<file path="src/rtl/custom_switches.sv">
// Avalon-MM switch/button input peripheral: synchronize, debounce,
// capture qualifying edges (W1C) and raise a maskable level interrupt.
module custom_switches #(
    parameter int WIDTH           = 4,
    parameter int DEBOUNCE_CYCLES = 50000,
    parameter int CNT_W           = $clog2(DEBOUNCE_CYCLES)
) (
    input  logic             clk,
    input  logic             reset_n,
    input  logic [1:0]       avs_s0_address,
    input  logic             avs_s0_read,
    output logic [31:0]      avs_s0_readdata,
    input  logic             avs_s0_write,
    input  logic [31:0]      avs_s0_writedata,
    input  logic [WIDTH-1:0] coe_sw_in,
    output logic             ins_irq
);

    localparam int ARM_MAX = DEBOUNCE_CYCLES + 2;
    localparam int ARM_W   = $clog2(ARM_MAX + 1);
    localparam logic [CNT_W-1:0] CNT_MAX = CNT_W'(DEBOUNCE_CYCLES - 1);

    logic [WIDTH-1:0] sync1;
    logic [WIDTH-1:0] sync2;
    logic [WIDTH-1:0] stable;
    logic [WIDTH-1:0] stable_d;
    logic [CNT_W-1:0] cnt [WIDTH];
    logic [ARM_W-1:0] arm_cnt;
    logic             armed;
    logic [WIDTH-1:0] capture;
    logic [WIDTH-1:0] irq_mask;
    logic [WIDTH-1:0] edge_sel;
    logic [WIDTH-1:0] rise;
    logic [WIDTH-1:0] fall;
    logic [WIDTH-1:0] qual;
    logic [WIDTH-1:0] cap_clr;
    logic [31:0]      rd_mux;
    logic             unused_wdata;

    assign unused_wdata = ^avs_s0_writedata;

    assign rise = stable & ~stable_d;
    assign fall = ~stable & stable_d;
    assign qual = rise | (fall & ~edge_sel);

    always_comb begin
        cap_clr = '0;
        if (avs_s0_write && avs_s0_address == 2'd1)
            cap_clr = avs_s0_writedata[WIDTH-1:0];
    end

    always_comb begin
        rd_mux = '0;
        case (avs_s0_address)
            2'd0:    rd_mux[WIDTH-1:0] = stable;
            2'd1:    rd_mux[WIDTH-1:0] = capture;
            2'd2:    rd_mux[WIDTH-1:0] = irq_mask;
            default: rd_mux[WIDTH-1:0] = edge_sel;
        endcase
    end

    // Synchronizer and per-bit saturating debounce counters
    always_ff @(posedge clk or negedge reset_n) begin
        if (!reset_n) begin
            sync1    <= '0;
            sync2    <= '0;
            stable   <= '0;
            stable_d <= '0;
            for (int i = 0; i < WIDTH; i++)
                cnt[i] <= '0;
        end else begin
            sync1    <= coe_sw_in;
            sync2    <= sync1;
            stable_d <= stable;
            for (int i = 0; i < WIDTH; i++) begin
                if (sync2[i] != stable[i]) begin
                    if (cnt[i] == CNT_MAX) begin
                        stable[i] <= sync2[i];
                        cnt[i]    <= '0;
                    end else begin
                        cnt[i] <= cnt[i] + CNT_W'(1);
                    end
                end else begin
                    cnt[i] <= '0;
                end
            end
        end
    end

    // Arm window hides the power-up edge of switches already high
    always_ff @(posedge clk or negedge reset_n) begin
        if (!reset_n) begin
            arm_cnt <= '0;
            armed   <= 1'b0;
        end else if (!armed) begin
            if (arm_cnt == ARM_W'(ARM_MAX))
                armed <= 1'b1;
            else
                arm_cnt <= arm_cnt + ARM_W'(1);
        end
    end

    always_ff @(posedge clk or negedge reset_n) begin
        if (!reset_n) begin
            capture         <= '0;
            irq_mask        <= '0;
            edge_sel        <= '0;
            avs_s0_readdata <= '0;
            ins_irq         <= 1'b0;
        end else begin
            capture <= (capture & ~cap_clr) | (armed ? qual : '0);
            if (avs_s0_write && avs_s0_address == 2'd2)
                irq_mask <= avs_s0_writedata[WIDTH-1:0];
            if (avs_s0_write && avs_s0_address == 2'd3)
                edge_sel <= avs_s0_writedata[WIDTH-1:0];
            if (avs_s0_read)
                avs_s0_readdata <= rd_mux;
            ins_irq <= |(capture & irq_mask);
        end
    end

endmodule
</file>
<file path="config.mk">
export PLATFORM = asap7
export DESIGN_NAME = custom_switches
export DESIGN_NICKNAME = d
export VERILOG_FILES = /design/src/rtl/custom_switches.sv
export SDC_FILE = /design/constraint.sdc
export NUM_CORES = 1
export LEC_CHECK = 0
export BUFFER_PORTS_ARGS = -buffer_cell BUFx2_ASAP7_75t_R
export CAP_MARGIN = 15
export CORE_UTILIZATION = 40
export CORNER = TC
export CTS_CLUSTER_SIZE = 14
export DETAILED_ROUTE_END_ITERATION = 12
export HOLD_SLACK_MARGIN = 5.0
export PLACE_DENSITY_LB_ADDON = 0.08
export SYNTH_ARGS = -nofsm -noshare
export SYNTH_HDL_FRONTEND = slang
export SYNTH_SLANG_ARGS = --single-unit
</file>
<file path="constraint.sdc">
# times in ps, capacitances in fF
create_clock -name clk -period 385 [get_ports clk]
set_clock_uncertainty 10 [all_clocks]
set_input_delay 38.5 -clock clk [delete_from_list [all_inputs] [get_ports clk]]
set_output_delay 38.5 -clock clk [all_outputs]
set_load 2 [all_outputs]
</file>
==> results by group, run 1 <==
Synth
  – Fraction of the yosys area taken by sequential cells: 0.524
  – Cell type with the largest total area after synthesis: DFFASRHQNx1_ASAP7_75t_R
  – Yosys warning total: 1
  – List of most frequent post-synthesis cells: 114 x DFFASRHQNx1_ASAP7_75t_R, 43 x AND3x1_ASAP7_75t_R, 41 x BUFx2_ASAP7_75t_R, 41 x INVx1_ASAP7_75t_R, 39 x NAND2x1_ASAP7_75t_R
  – Area fraction in and, or, nand and nor cells after synthesis: 0.242
  – Count of distinct cell types in the synthesized netlist: 30
  – XOR/XNOR share of the synthesized area: 0.0429
  – Most common cell in the netlist: DFFASRHQNx1_ASAP7_75t_R
  – Proportion of register bits with asynchronous set or reset after synthesis: 1.00
  – Largest family of logic cells by synthesized area: simple AND/OR/NAND/NOR gates
  – Netlist Area Pre-Place: 82.5 µm²
  – Top cells by area in the synthesized netlist: DFFASRHQNx1_ASAP7_75t_R 52%, AND3x1_ASAP7_75t_R 4.6%, OR4x1_ASAP7_75t_R 4.2%
  – Gate count after technology mapping: 532
  – Synthesized-area fraction occupied by ao, oa, aoi and oai cells: 0.128
  – Adder and majority gate portion of the synthesized area: 0
  – #FFs+latches synth: 114
  – Share of the synthesized area in the top cell type: 0.524
  – Most used flip-flop cell after synthesis: DFFASRHQNx1_ASAP7_75t_R
  – Average footprint of a synthesized cell: 0.155 µm²

STA
  – Worst rel slew slack: 0.468
  – Final number of max-transition violations: 0
  – Fin Setup TNS: 0 ps
  – Final worst path period share: 0.832
  – Final Hold Fails: 0
  – Number of setup violations in the final report: 0
  – Final-layout worst hold slack: 8.18 ps
  – Setup repair after global routing missed its margin: false
  – Fmax: between 3000 and 4000 MHz
  – Worst-margin pin slew: approximately 170 ps
  – Min cycle time layout: 320 ps

Clock tree
  – Clock transition at the register clock pins on the worst setup and hold paths after CTS: around 13 ps
  – CTS tree: built
  – # clock sinks: 114
  – Number of buffers added by the clock tree synthesis step: 17
  – Cell at the root of the clock tree: BUFx4_ASAP7_75t_R
  – Maximum level of the CTS H-tree: 4
  – Maximum count of clock buffers along a single path: 2
  – Skew-Pair Late Insertion Delay: 82 ps

Setup path
  – Kind of end point of the critical path: flip-flop
  – WP data arrival: 372 ps
  – Worst flop-to-flop path startpoint: cnt[48]$_DFF_PN0_
  – Type of the worst setup path: reg -> reg
  – Critical Path Start: cnt[48]$_DFF_PN0_
  – Startpoint Class: flip-flop
  – Largest fanout on the critical path: 8
  – Reg2reg path depth: 4
  – Crit path required time: 437 ps

Floorplanning
  – Standard-cell row count: 52
  – Initial standard-cell utilization of the core: 0.411
  – Die footprint: 268 µm²
  – Vertical extent of the die: 16.4 µm
  – Core area: 201 µm²
  – Top-Level Pins: 75
  – Die W: 16.4 µm

Global route
  – Total overflow reported by the global router: 0
  – Pin count of the biggest net entering global routing: 83
  – Wire length of the first global-routing pass: 2.28 mm
  – Global Route Usage Sum: 0.0651
  – Number of global-route vias before repair: 4958

Drt
  – Routed wire per std cell: roughly 1.7 µm
  – DRC viols: 0
  – Routed Wire Length: 1.37 mm
  – Routed vias: ~5200
  – Number of nets with antenna violations after routing: 0
  – Post-DR vias/cell: 6.42
  – Iteration-0 DRC Markers: 232
  – Pre-Repair DR Iteration Count: 3

Worst hold path
  – Instance count along the most critical hold path: 4
  – Hold/Removal Path Class: in -> reg
  – Start point of the worst hold path: avs_s0_writedata[3]

Finish
  – Antenna diode count: 0
  – Final net count: 742
  – Area growth from synthesis to final layout: 18.8%
  – Share of post-route cells with drive strength above 1: 0.254

Job
  – Max capacitance violation total: 0

Run status
  – Status: finished, final reports clean

Placed design
  – Detail Placement HPWL: 940 µm
  – Placer Congestion: 0.539
  – Count of input and output buffers: 18

Power and ir drop
  – Static power due to leakage: 0.0648 µW
  – Power density of the placed cells: 7520 nW/µm²
  – Peak supply drop: 0.00310 V
## layout by cell type (no fill, tap or decap), types with 2 or more instances in the layout
| master | n |
|---|---|
| DFFASRHQNx1_ASAP7_75t_R | 114 |
| BUFx10_ASAP7_75t_R | 22 |
| AND2x2_ASAP7_75t_R | 26 |
| AO222x2_ASAP7_75t_R | 4 |
| BUFx2_ASAP7_75t_R | 57 |
| OR2x2_ASAP7_75t_R | 14 |
| AOI21x1_ASAP7_75t_R | 13 |
| OR3x1_ASAP7_75t_R | 34 |
| AND3x1_ASAP7_75t_R | 43 |
| OA22x2_ASAP7_75t_R | 2 |
| NOR3x1_ASAP7_75t_R | 3 |
| BUFx8_ASAP7_75t_R | 5 |
| OR5x1_ASAP7_75t_R | 8 |
| OR4x1_ASAP7_75t_R | 34 |
| NAND2x1_ASAP7_75t_R | 39 |
| AND4x1_ASAP7_75t_R | 2 |
| NOR2x1_ASAP7_75t_R | 12 |
| OA31x2_ASAP7_75t_R | 2 |
| XOR2x2_ASAP7_75t_R | 17 |
| XNOR2x2_ASAP7_75t_R | 4 |
| OA211x2_ASAP7_75t_R | 12 |
| OAI21x1_ASAP7_75t_R | 28 |
| OA21x2_ASAP7_75t_R | 12 |
| AO21x1_ASAP7_75t_R | 17 |
| TIEHIx1_ASAP7_75t_R | 114 |
| TIELOx1_ASAP7_75t_R | 28 |
| INVx1_ASAP7_75t_R | 41 |
## registers in the layout, indices dropped and copies added (netlist names)
register / count
arm_cnt: 16
armed: 1
avs_s0_readdata: 4
capture: 4
cnt: 64
edge_sel: 4
ins_irq: 1
irq_mask: 4
stable: 4
stable_d: 4
sync1: 4
sync2: 4
## repair_timing
action / 4_1_cts / 5_1_grt
hold buffers: 33 / 2
gates resized for setup: 0 / 0
hold endpoints to repair: 52 / 2
setup buffers: 0 / 0
## metrics by stage
step | util | total power (µW) | std cells | area [µm²] | setup slack (ps)
after floorplan | - | 294 | 672 | 88.7 | 92.5
after global placement | 0.447 | 305 | 750 | 89.9 | 74.6
after detailed placement | 0.447 | 306 | 750 | 89.9 | 70.9
after CTS | 0.487 | 744 | 815 | 97.9 | 65.8
after global routing | 0.488 | 761 | 817 | 98.1 | 56.8
final | 0.488 | 737 | 817 | 98.1 | 64.5
## per-layer routing
| metal | routed length, µm | up-vias | GRT usage | part of all wire |
|---|---|---|---|---|
| M1 | - | 2012 | - | - |
| M2 | 560 | 3007 | 0.148 | 0.41 |
| M3 | 678 | 195 | 0.128 | 0.50 |
| M4 | 93 | 30 | 0.0235 | 0.068 |
| M5 | 33 | 0 | 0.0208 | 0.024 |
| M6 | 0 | 0 | 0 | 0 |
| M7 | 0 | - | 0 | 0 |
## report_power, final
group	internal, µW	total [µW]	leakage, µW	switching [µW]
combinational	28.2	65.7	0.0394	37.5
clock	290	430	0.00810	139
sequential	231	242	0.0173	11.6
total	549	737	0.0648	188
## final timing paths
| check | endpoint | slack (ps) |
|---|---|---|
| max | cnt[59]$_DFF_PN0_ | 65 |
| min | irq_mask[3]$_DFFE_PN0P_ | 8 |
| max reg2reg | cnt[59]$_DFF_PN0_ | 65 |
| min reg2reg | sync2[2]$_DFF_PN0_ | 34 |
| max in group asynchronous | cnt[37]$_DFF_PN0_ | 283 |
| min in group asynchronous | avs_s0_readdata[1]$_DFFE_PN0P_ | 12 |
## final cells by class
type                            count  area, µm²
Inverter                           41       1.79
Timing Repair Buffer               54       4.08
Tie cell                          142       6.21
Sequential cell                   114       43.2
Clock buffer                       32       5.63
Fill cell                        1048        103
Multi-Input combinational cell    330       34.1
Tap cell                          104       3.03
## kinds of logic after synthesis
logic type	after synthesis
AOI/OAI and AO/OA	91
xor gates and xnor gates	22
buffers and inverters	86
DFF	114
other	2
and+or+nand+nor	217
## worst max-delay path: stages, from the launching register on
cell and delay (ps):
DFFASRHQNx1_ASAP7_75t_R 79, OR5x1_ASAP7_75t_R 78, OR4x1_ASAP7_75t_R 68, XOR2x2_ASAP7_75t_R 44, AND2x2_ASAP7_75t_R 19
Power figures use the tool's default switching activity.
==> run 2: changes to the inputs <==
- ABC_AREA: not set -> 1
- clock period: 385 -> 289 ps (I/O delays scaled with it)
==> run 2 against run 1 <==
Effect of this change:
- core utilization grew 0.39 points
- sequential power grew 29%
- synthesized area rose by 10%
- sequential share of layout area is 4.7 points lower
- first-iteration DRC count decreased by 59%
- critical endpoint is now cnt[27]$_DFF_PN0_
- largest cell class unchanged
==> results by group, run 2 <==
Synth
  – Yosys warning total: 1 (unchanged)
  – List of most frequent post-synthesis cells: 114 x DFFASRHQNx1_ASAP7_75t_R, 90 x INVx1_ASAP7_75t_R, 88 x NOR2x1_ASAP7_75t_R (was 114 x DFFASRHQNx1_ASAP7_75t_R, 43 x AND3x1_ASAP7_75t_R, 41 x BUFx2_ASAP7_75t_R, 41 x INVx1_ASAP7_75t_R, 39 x NAND2x1_ASAP7_75t_R)
  – Proportion of register bits with asynchronous set or reset after synthesis: 1.00 (unchanged)
  – Share of the synthesized area in the top cell type: 0.474 (was 0.524)
  – Most common cell in the netlist: DFFASRHQNx1_ASAP7_75t_R (unchanged)
  – #FFs+latches synth: 114 (unchanged)
  – Netlist Area Pre-Place: 91.1 µm² (was 82.5 µm²)
  – Cell type with the largest total area after synthesis: DFFASRHQNx1_ASAP7_75t_R (unchanged)
  – Most used flip-flop cell after synthesis: DFFASRHQNx1_ASAP7_75t_R (unchanged)
  – Count of distinct cell types in the synthesized netlist: 30 (unchanged)
  – Average footprint of a synthesized cell: 0.142 µm² (was 0.155 µm²)
  – Fraction of the yosys area taken by sequential cells: 0.474 (was 0.524)
  – Gate count after technology mapping: 641 (was 532)
  – Top cells by area in the synthesized netlist: DFFASRHQNx1_ASAP7_75t_R 47%, NOR2x1_ASAP7_75t_R 8.5%, NAND2x1_ASAP7_75t_R 6.7% (was DFFASRHQNx1_ASAP7_75t_R 52%, AND3x1_ASAP7_75t_R 4.6%, OR4x1_ASAP7_75t_R 4.2%)

Drt
  – Routed length on M4: 83 µm (was 93 µm)
  – Post-DR vias/cell: 5.94 (was 6.42)
  – Routed Wire Length: 1.46 mm (was 1.37 mm)
  – Wire length on M3: 711 µm (was 678 µm)
  – Routed wire per std cell: 1.51 µm (was 1.67 µm)
  – Number of nets with antenna violations after routing: 0 (unchanged)
  – Routed vias: 5765 (was 5244)
  – DRT M2 WL: 636 µm (was 560 µm)
  – Pre-Repair DR Iteration Count: 4 (was 3)
  – DRC viols: 0 (unchanged)
  – Iteration-0 DRC Markers: 94 (was 232)

Floorplanning
  – Core area: 223 µm² (was 201 µm²)
  – Vertical extent of the die: 17.1 µm (was 16.4 µm)
  – Top-Level Pins: 75 (unchanged)
  – Initial standard-cell utilization of the core: 0.409 (was 0.411)
  – Standard-cell row count: 55 (was 52)
  – Die W: 17.1 µm (was 16.4 µm)
  – Die footprint: 292 µm² (was 268 µm²)

STA
  – Fin Setup TNS: 0 ps (unchanged)
  – Final worst path period share: 0.936 (was 0.832)
  – Fmax: 3700 MHz (was 3120 MHz)
  – Worst-margin pin slew: 221 ps (was 170 ps)
  – Final number of max-transition violations: 0 (unchanged)
  – Min cycle time layout: 271 ps (was 320 ps)
  – Worst rel slew slack: 0.309 (was 0.468)
  – Final Hold Fails: 0 (unchanged)
  – Setup repair after global routing missed its margin: false (unchanged)
  – Number of setup violations in the final report: 0 (unchanged)
  – Final worst setup slack: 18.5 ps (was 64.5 ps)
  – Final-layout worst hold slack: 9.06 ps (was 8.18 ps)

Global route
  – Global Route Usage Sum: 0.0648 (was 0.0651)
  – Global Route M2 Usage: 0.152 (was 0.148)
  – Wire length of the first global-routing pass: 2.48 mm (was 2.28 mm)
  – Number of global-route vias before repair: 5553 (was 4958)
  – Pin count of the biggest net entering global routing: 99 (was 83)
  – GRT busiest layer: M2 (unchanged)
  – Total overflow reported by the global router: 0 (unchanged)
  – Global-route M3 utilization: 0.127 (was 0.128)
  – M4 usage: 0.0236 (was 0.0235)

Setup path
  – Crit path required time: 338 ps (was 437 ps)
  – WP data arrival: 319 ps (was 372 ps)
  – Startpoint Class: flip-flop (unchanged)
  – Largest fanout on the critical path: 5 (was 8)
  – Type of the worst setup path: reg -> reg (unchanged)
  – Kind of end point of the critical path: flip-flop (unchanged)

Placed design
  – Detail Placement HPWL: 1.05 mm (was 940 µm)
  – Count of input and output buffers: 18 (unchanged)
  – Placer Congestion: 0.543 (was 0.539)
  – Pre-CTS WS: 20.4 ps (was 70.9 ps)

Power and ir drop
  – Static power due to leakage: 0.0740 µW (was 0.0648 µW)
  – Power density of the placed cells: 8670 nW/µm² (was 7520 nW/µm²)
  – Peak supply drop: 0.00417 V (was 0.00310 V)

Job
  – Max capacitance violation total: 0 (unchanged)

Clock tree
  – Maximum level of the CTS H-tree: 4 (unchanged)
  – Cell at the root of the clock tree: BUFx4_ASAP7_75t_R (unchanged)
  – Maximum count of clock buffers along a single path: 2 (unchanged)
  – # clock sinks: 114 (unchanged)
  – Number of buffers added by the clock tree synthesis step: 17 (unchanged)
  – CTS tree: built (unchanged)
  – Skew-Pair Late Insertion Delay: 83 ps (was 82 ps)
  – Number of setup buffers added after CTS: 0 (unchanged)
  – Clock transition at the register clock pins on the worst setup and hold paths after CTS: 13 ps (about the same)

Finish
  – Top flop regs: cnt: 64 flops, arm_cnt: 16 flops (unchanged)
  – Commonest cells after routing, fill and taps aside: 114 x DFFASRHQNx1_ASAP7_75t_R, 114 x TIEHIx1_ASAP7_75t_R, 90 x INVx1_ASAP7_75t_R (was 114 x DFFASRHQNx1_ASAP7_75t_R, 114 x TIEHIx1_ASAP7_75t_R, 57 x BUFx2_ASAP7_75t_R)
  – Max reg flops: 64 (unchanged)
  – Final net count: 892 (was 742)
  – Area growth from synthesis to final layout: 20.4% (was 18.8%)
  – Antenna diode count: 0 (unchanged)
  – Share of post-route cells with drive strength above 1: 0.215 (was 0.254)
  – Largest reg by FF count: cnt (unchanged)

Worst hold path
  – Hold/Removal Path Class: in -> reg (unchanged)

Run status
  – Status: finished, final reports clean (unchanged)
-- run 2: per-layer routing --
layer,part of all wire,vias to the layer above
M3,0.49,155
M5,0.021,2
M1,-,2307
M4,0.057,32
M7,0,-
M2,0.43,3269
M6,0,0
-- run 2: cells by family (layout without fill, tap and decap cells) --
family          count (synthesis)  count (layout)  share of synthesized area
compound gates                100             100                      0.124
xor+xnor                       27              27                     0.0475
buf+inv                       124             204                     0.0708
flops                         114             114                      0.474
other cells                     2             142                   0.000960
simple gates                  274             274                      0.283
-- run 2: layout make-up --
| type | instances | area [µm²] |
|---|---|---|
| Timing Repair Buffer | 83 | 6.36 |
| Clock buffer | 28 | 5.22 |
| Sequential cell | 114 | 43.2 |
| Tap cell | 110 | 3.21 |
| Inverter | 91 | 3.99 |
| Fill cell | 1212 | 113 |
| Clock inverter | 2 | 0.146 |
| Tie cell | 142 | 6.21 |
| Multi-Input combinational cell | 401 | 41.3 |
-- run 2: through the flow --
| stage | total power, µW | util | instances | area (µm²) |
|---|---|---|---|---|
| finish | 951 | 0.492 | 971 | 110 |
| global route | 983 | 0.492 | 971 | 110 |
| floorplan | 377 | - | 781 | 97.2 |
| global placement | 393 | 0.451 | 888 | 100 |
| detailed placement | 393 | 0.451 | 888 | 100 |
| CTS | 960 | 0.492 | 970 | 110 |
-- run 2: power breakdown --
group          internal [µW]  leakage [µW]  switching (µW)
Clock                    364       0.00771             184
Combinational           36.2        0.0491            53.6
Sequential               301        0.0171            12.2
-- run 2: worst paths after layout --
check / from / end / slack [ps] / cells past startpoint
max in group asynchronous: reset_n / cnt[0]$_DFF_PN0_ / 171 / 6
worst min register to register: sync1[2]$_DFF_PN0_ / sync2[2]$_DFF_PN0_ / 35 / 1
worst min-delay path: avs_s0_writedata[1] / capture[1]$_DFF_PN0_ / 9 / 5
min in group asynchronous: reset_n / cnt[23]$_DFF_PN0_ / 11 / 6
worst max-delay path: cnt[16]$_DFF_PN0_ / cnt[27]$_DFF_PN0_ / 18 / 7
worst max register to register: cnt[16]$_DFF_PN0_ / cnt[27]$_DFF_PN0_ / 18 / 7
-- run 2: worst max-delay path, cell delays in order (launching register included) --
cell and delay (ps):
DFFASRHQNx1_ASAP7_75t_R 70, OR2x2_ASAP7_75t_R 38, NOR2x1_ASAP7_75t_R 20, NAND2x1_ASAP7_75t_R 20
NOR2x1_ASAP7_75t_R 31, BUFx3_ASAP7_75t_R 30, AOI21x1_ASAP7_75t_R 11, AOI211x1_ASAP7_75t_R 16
-- run 2: repair_timing --
action                                 CTS  global route
gates resized for setup                  0             0
hold buffers                            52             1
endpoints found under the hold margin  103             1
==> run 3: changes to the inputs <==
- CORE_ASPECT_RATIO: not set -> 0.5
==> run 3 against run 2 <==
Effect of this change:
- critical path depth unchanged
- flip-flop and latch count unchanged
- total power up 16%
- worst setup slack worse by 3.3 ps
- die area up 1.3%
- final area up 0.81%
- first-iteration DRC count up 66%
- sequential share of layout area down 0.32 points
- combinational power up 1%
- via count up 2.9%
- largest cell class unchanged
==> results by group, run 3 (synthesis gave the netlist of run 2 again) <==
Clock tree
  – Clock transition at the register clock pins on the worst setup and hold paths after CTS: 11 ps (was 13 ps)
  – Cell at the root of the clock tree: BUFx8_ASAP7_75t_R (was BUFx4_ASAP7_75t_R)
  – Number of buffers added by the clock tree synthesis step: 17 (unchanged)
  – CTS tree: built (unchanged)
  – Skew-Pair Late Insertion Delay: 80 ps (was 83 ps)
  – Number of setup buffers added after CTS: 0 (unchanged)
  – Maximum level of the CTS H-tree: 4 (unchanged)
  – # clock sinks: 114 (unchanged)
  – Maximum count of clock buffers along a single path: 2 (unchanged)

STA
  – Fin Setup TNS: 0 ps (unchanged)
  – Fmax: 3650 MHz (was 3700 MHz)
  – Min cycle time layout: 274 ps (was 271 ps)
  – Final number of max-transition violations: 0 (unchanged)
  – Final worst path period share: 0.948 (was 0.936)
  – Final Hold Fails: 0 (unchanged)
  – Worst-margin pin slew: 128 ps (was 221 ps)
  – Setup repair after global routing missed its margin: false (unchanged)
  – Number of setup violations in the final report: 0 (unchanged)
  – Final worst setup slack: 15.2 ps (was 18.5 ps)
  – Worst rel slew slack: 0.600 (was 0.309)

Global route
  – Number of global-route vias before repair: 5595 (was 5553)
  – Total overflow reported by the global router: 0 (unchanged)
  – Wire length of the first global-routing pass: 2.53 mm (was 2.48 mm)
  – Global Route Usage Sum: 0.0663 (was 0.0648)
  – Pin count of the biggest net entering global routing: 46 (was 99)

Drt
  – DRC viols: 0 (unchanged)
  – Routed wire per std cell: 1.60 µm (was 1.51 µm)
  – Iteration-0 DRC Markers: 156 (was 94)
  – Number of nets with antenna violations after routing: 0 (unchanged)
  – Routed Wire Length: 1.50 mm (was 1.46 mm)
  – Routed vias: 5935 (was 5765)
  – Post-DR vias/cell: 6.31 (was 5.94)
  – Pre-Repair DR Iteration Count: 4 (unchanged)

Placed design
  – Detail Placement HPWL: 1.06 mm (was 1.05 mm)
  – Count of input and output buffers: 18 (unchanged)
  – Placed cells: 862 (was 888)
  – Pre-CTS WS: 11.3 ps (was 20.4 ps)
  – Post-detailed-placement cell area: 100 µm² (about the same)
  – Placer Congestion: 0.546 (was 0.543)

Setup path
  – WP data arrival: 319 ps (about the same)
  – Worst R2R Setup Slack: 15 ps (was 18 ps)
  – Kind of end point of the critical path: flip-flop (unchanged)
  – Worst flop-to-flop path startpoint: arm_cnt[9]$_DFFE_PN0P_ (was cnt[16]$_DFF_PN0_)
  – Startpoint Class: flip-flop (unchanged)
  – Reg2reg path depth: 7 (unchanged)
  – End of the worst register-to-register path: arm_cnt[3]$_DFFE_PN0P_ (was cnt[27]$_DFF_PN0_)
  – Critical path buffers and inverters: 1 (unchanged)
  – Crit path max-delay family: flip-flops (was simple AND/OR/NAND/NOR gates)
  – Type of the worst setup path: reg -> reg (unchanged)
  – Largest fanout on the critical path: 9 (was 5)
  – Cells along the critical path: NOR2x2 > AND2x2 > NAND2x1 > OAI21x1 > BUFx4f > NOR2x1 > XNOR2x2 (was OR2x2 > NOR2x1 > NAND2x1 > NOR2x1 > BUFx3 > AOI21x1 > AOI211x1)
  – Delay of the slowest cell on the worst path: 74 ps (was 70 ps)
  – Crit path required time: 334 ps (was 338 ps)
  – Cell type of the slowest stage on the worst timing path: DFFASRHQNx1_ASAP7_75t_R (unchanged)

Finish
  – Share of post-route cells with drive strength above 1: 0.217 (was 0.215)
  – Register area: 43.2 µm² (unchanged)
  – Area growth from synthesis to final layout: 21.4% (was 20.4%)
  – Fillcell total: 1195 (was 1212)
  – Layout Cell Area excl Fill: 111 µm² (was 110 µm²)
  – Top flop regs: cnt: 64 flops, arm_cnt: 16 flops (unchanged)
  – Commonest cells after routing, fill and taps aside: 114 x DFFASRHQNx1_ASAP7_75t_R, 114 x TIEHIx1_ASAP7_75t_R, 90 x INVx1_ASAP7_75t_R (unchanged)
  – Multi-input gate area in the final layout: 41.3 µm² (unchanged)
  – Final cell count without fillers: 941 (was 971)
  – Max reg flops: 64 (unchanged)
  – Largest reg by FF count: cnt (unchanged)
  – Final net count: 894 (was 892)
  – Antenna diode count: 0 (unchanged)

Worst hold path
  – Hold Path Sink: sync1[2]$_DFF_PN0_ (was capture[1]$_DFF_PN0_)
  – Hold/Removal Path Class: in -> reg (unchanged)
  – Instance count along the most critical hold path: 5 (unchanged)
  – Start point of the worst hold path: coe_sw_in[2] (was avs_s0_writedata[1])

Floorplanning
  – Die footprint: 296 µm² (was 292 µm²)
  – Initial standard-cell utilization of the core: 0.407 (was 0.409)
  – Vertical extent of the die: 12.7 µm (was 17.1 µm)
  – Top-Level Pins: 75 (unchanged)
  – Die W: 23.3 µm (was 17.1 µm)
  – Core area: 224 µm² (was 223 µm²)
  – Standard-cell row count: 39 (was 55)

Power and ir drop
  – Final total power: 1100 µW (was 951 µW)
  – Peak supply drop: 0.00432 V (was 0.00417 V)
  – Power density of the placed cells: 9990 nW/µm² (was 8670 nW/µm²)
  – Static power due to leakage: 0.0775 µW (was 0.0740 µW)

Job
  – Max capacitance violation total: 0 (unchanged)

Run status
  – Status: finished, final reports clean (unchanged)
==> run 3: cell type report <==
class,instances,area share
clock buffers,27,0.0607
clock inverters,3,0.00198
inverters,91,0.0361
multi-input cells,401,0.374
flip-flops and latches,114,0.391
well taps,78,0.0206
tie cells,142,0.0562
repair buffers,85,0.0599
==> run 3: what timing repair did <==
action / CTS / global route
setup endpoints to repair: 0 / 1
endpoints found under the hold margin: 47 / 0
resized for setup: 0 / 1
hold buffers: 49 / 0
==> run 3: worst max path at each step <==
stage	from	end	slack, ps	depth (start not counted)
2_1_floorplan	arm_cnt[9]$_DFFE_PN0P_	arm_cnt[10]$_DFFE_PN0P_	14	7
5_1_grt	arm_cnt[6]$_DFFE_PN0P_	arm_cnt[3]$_DFFE_PN0P_	2	8
3_3_place_gp	cnt[33]$_DFF_PN0_	cnt[40]$_DFF_PN0_	14	5
3_5_place_dp	cnt[33]$_DFF_PN0_	cnt[40]$_DFF_PN0_	11	5
6_report	arm_cnt[9]$_DFFE_PN0P_	arm_cnt[3]$_DFFE_PN0P_	15	7
4_1_cts	arm_cnt[9]$_DFFE_PN0P_	arm_cnt[3]$_DFFE_PN0P_	9	7
==> run 3: per-stage QoR <==
| step | hold slack (ps) | utilization |
|---|---|---|
| 6_report | 9.71 | 0.494 |
| 3_3_place_gp | 24.4 | 0.447 |
| 5_1_grt | 6.82 | 0.494 |
| 2_1_floorplan | -2.26 | - |
| 4_1_cts | 9.03 | 0.493 |
| 3_5_place_dp | 24.4 | 0.447 |
==> run 3: worst register-to-register path, delay by kind of cell (launching register included) <==
family                    cells  stage delay (ps)
and+or+nand+nor               4               69
AOI/OAI and AO/OA             1               30
buffers and inverters         1               36
xor gates and xnor gates      1               32
DFF                           1               74
==> run 3: routing by layer <==
metal  wire [µm]  vias to the layer above  global-route usage
M3           725                      190               0.128
M6             0                        0                   0
M1             -                     2311                   -
M7             0                        -                   0
M4            87                       57              0.0249
M2           643                     3377               0.151
M5            47                        0              0.0227
==> run 3: report_power, final <==
part	leakage (µW)	total, µW	internal, µW	switching, µW
combinational	0.0499	91.0	36.2	54.7
sequential	0.0171	313	302	11.6
clock	0.0105	700	481	220
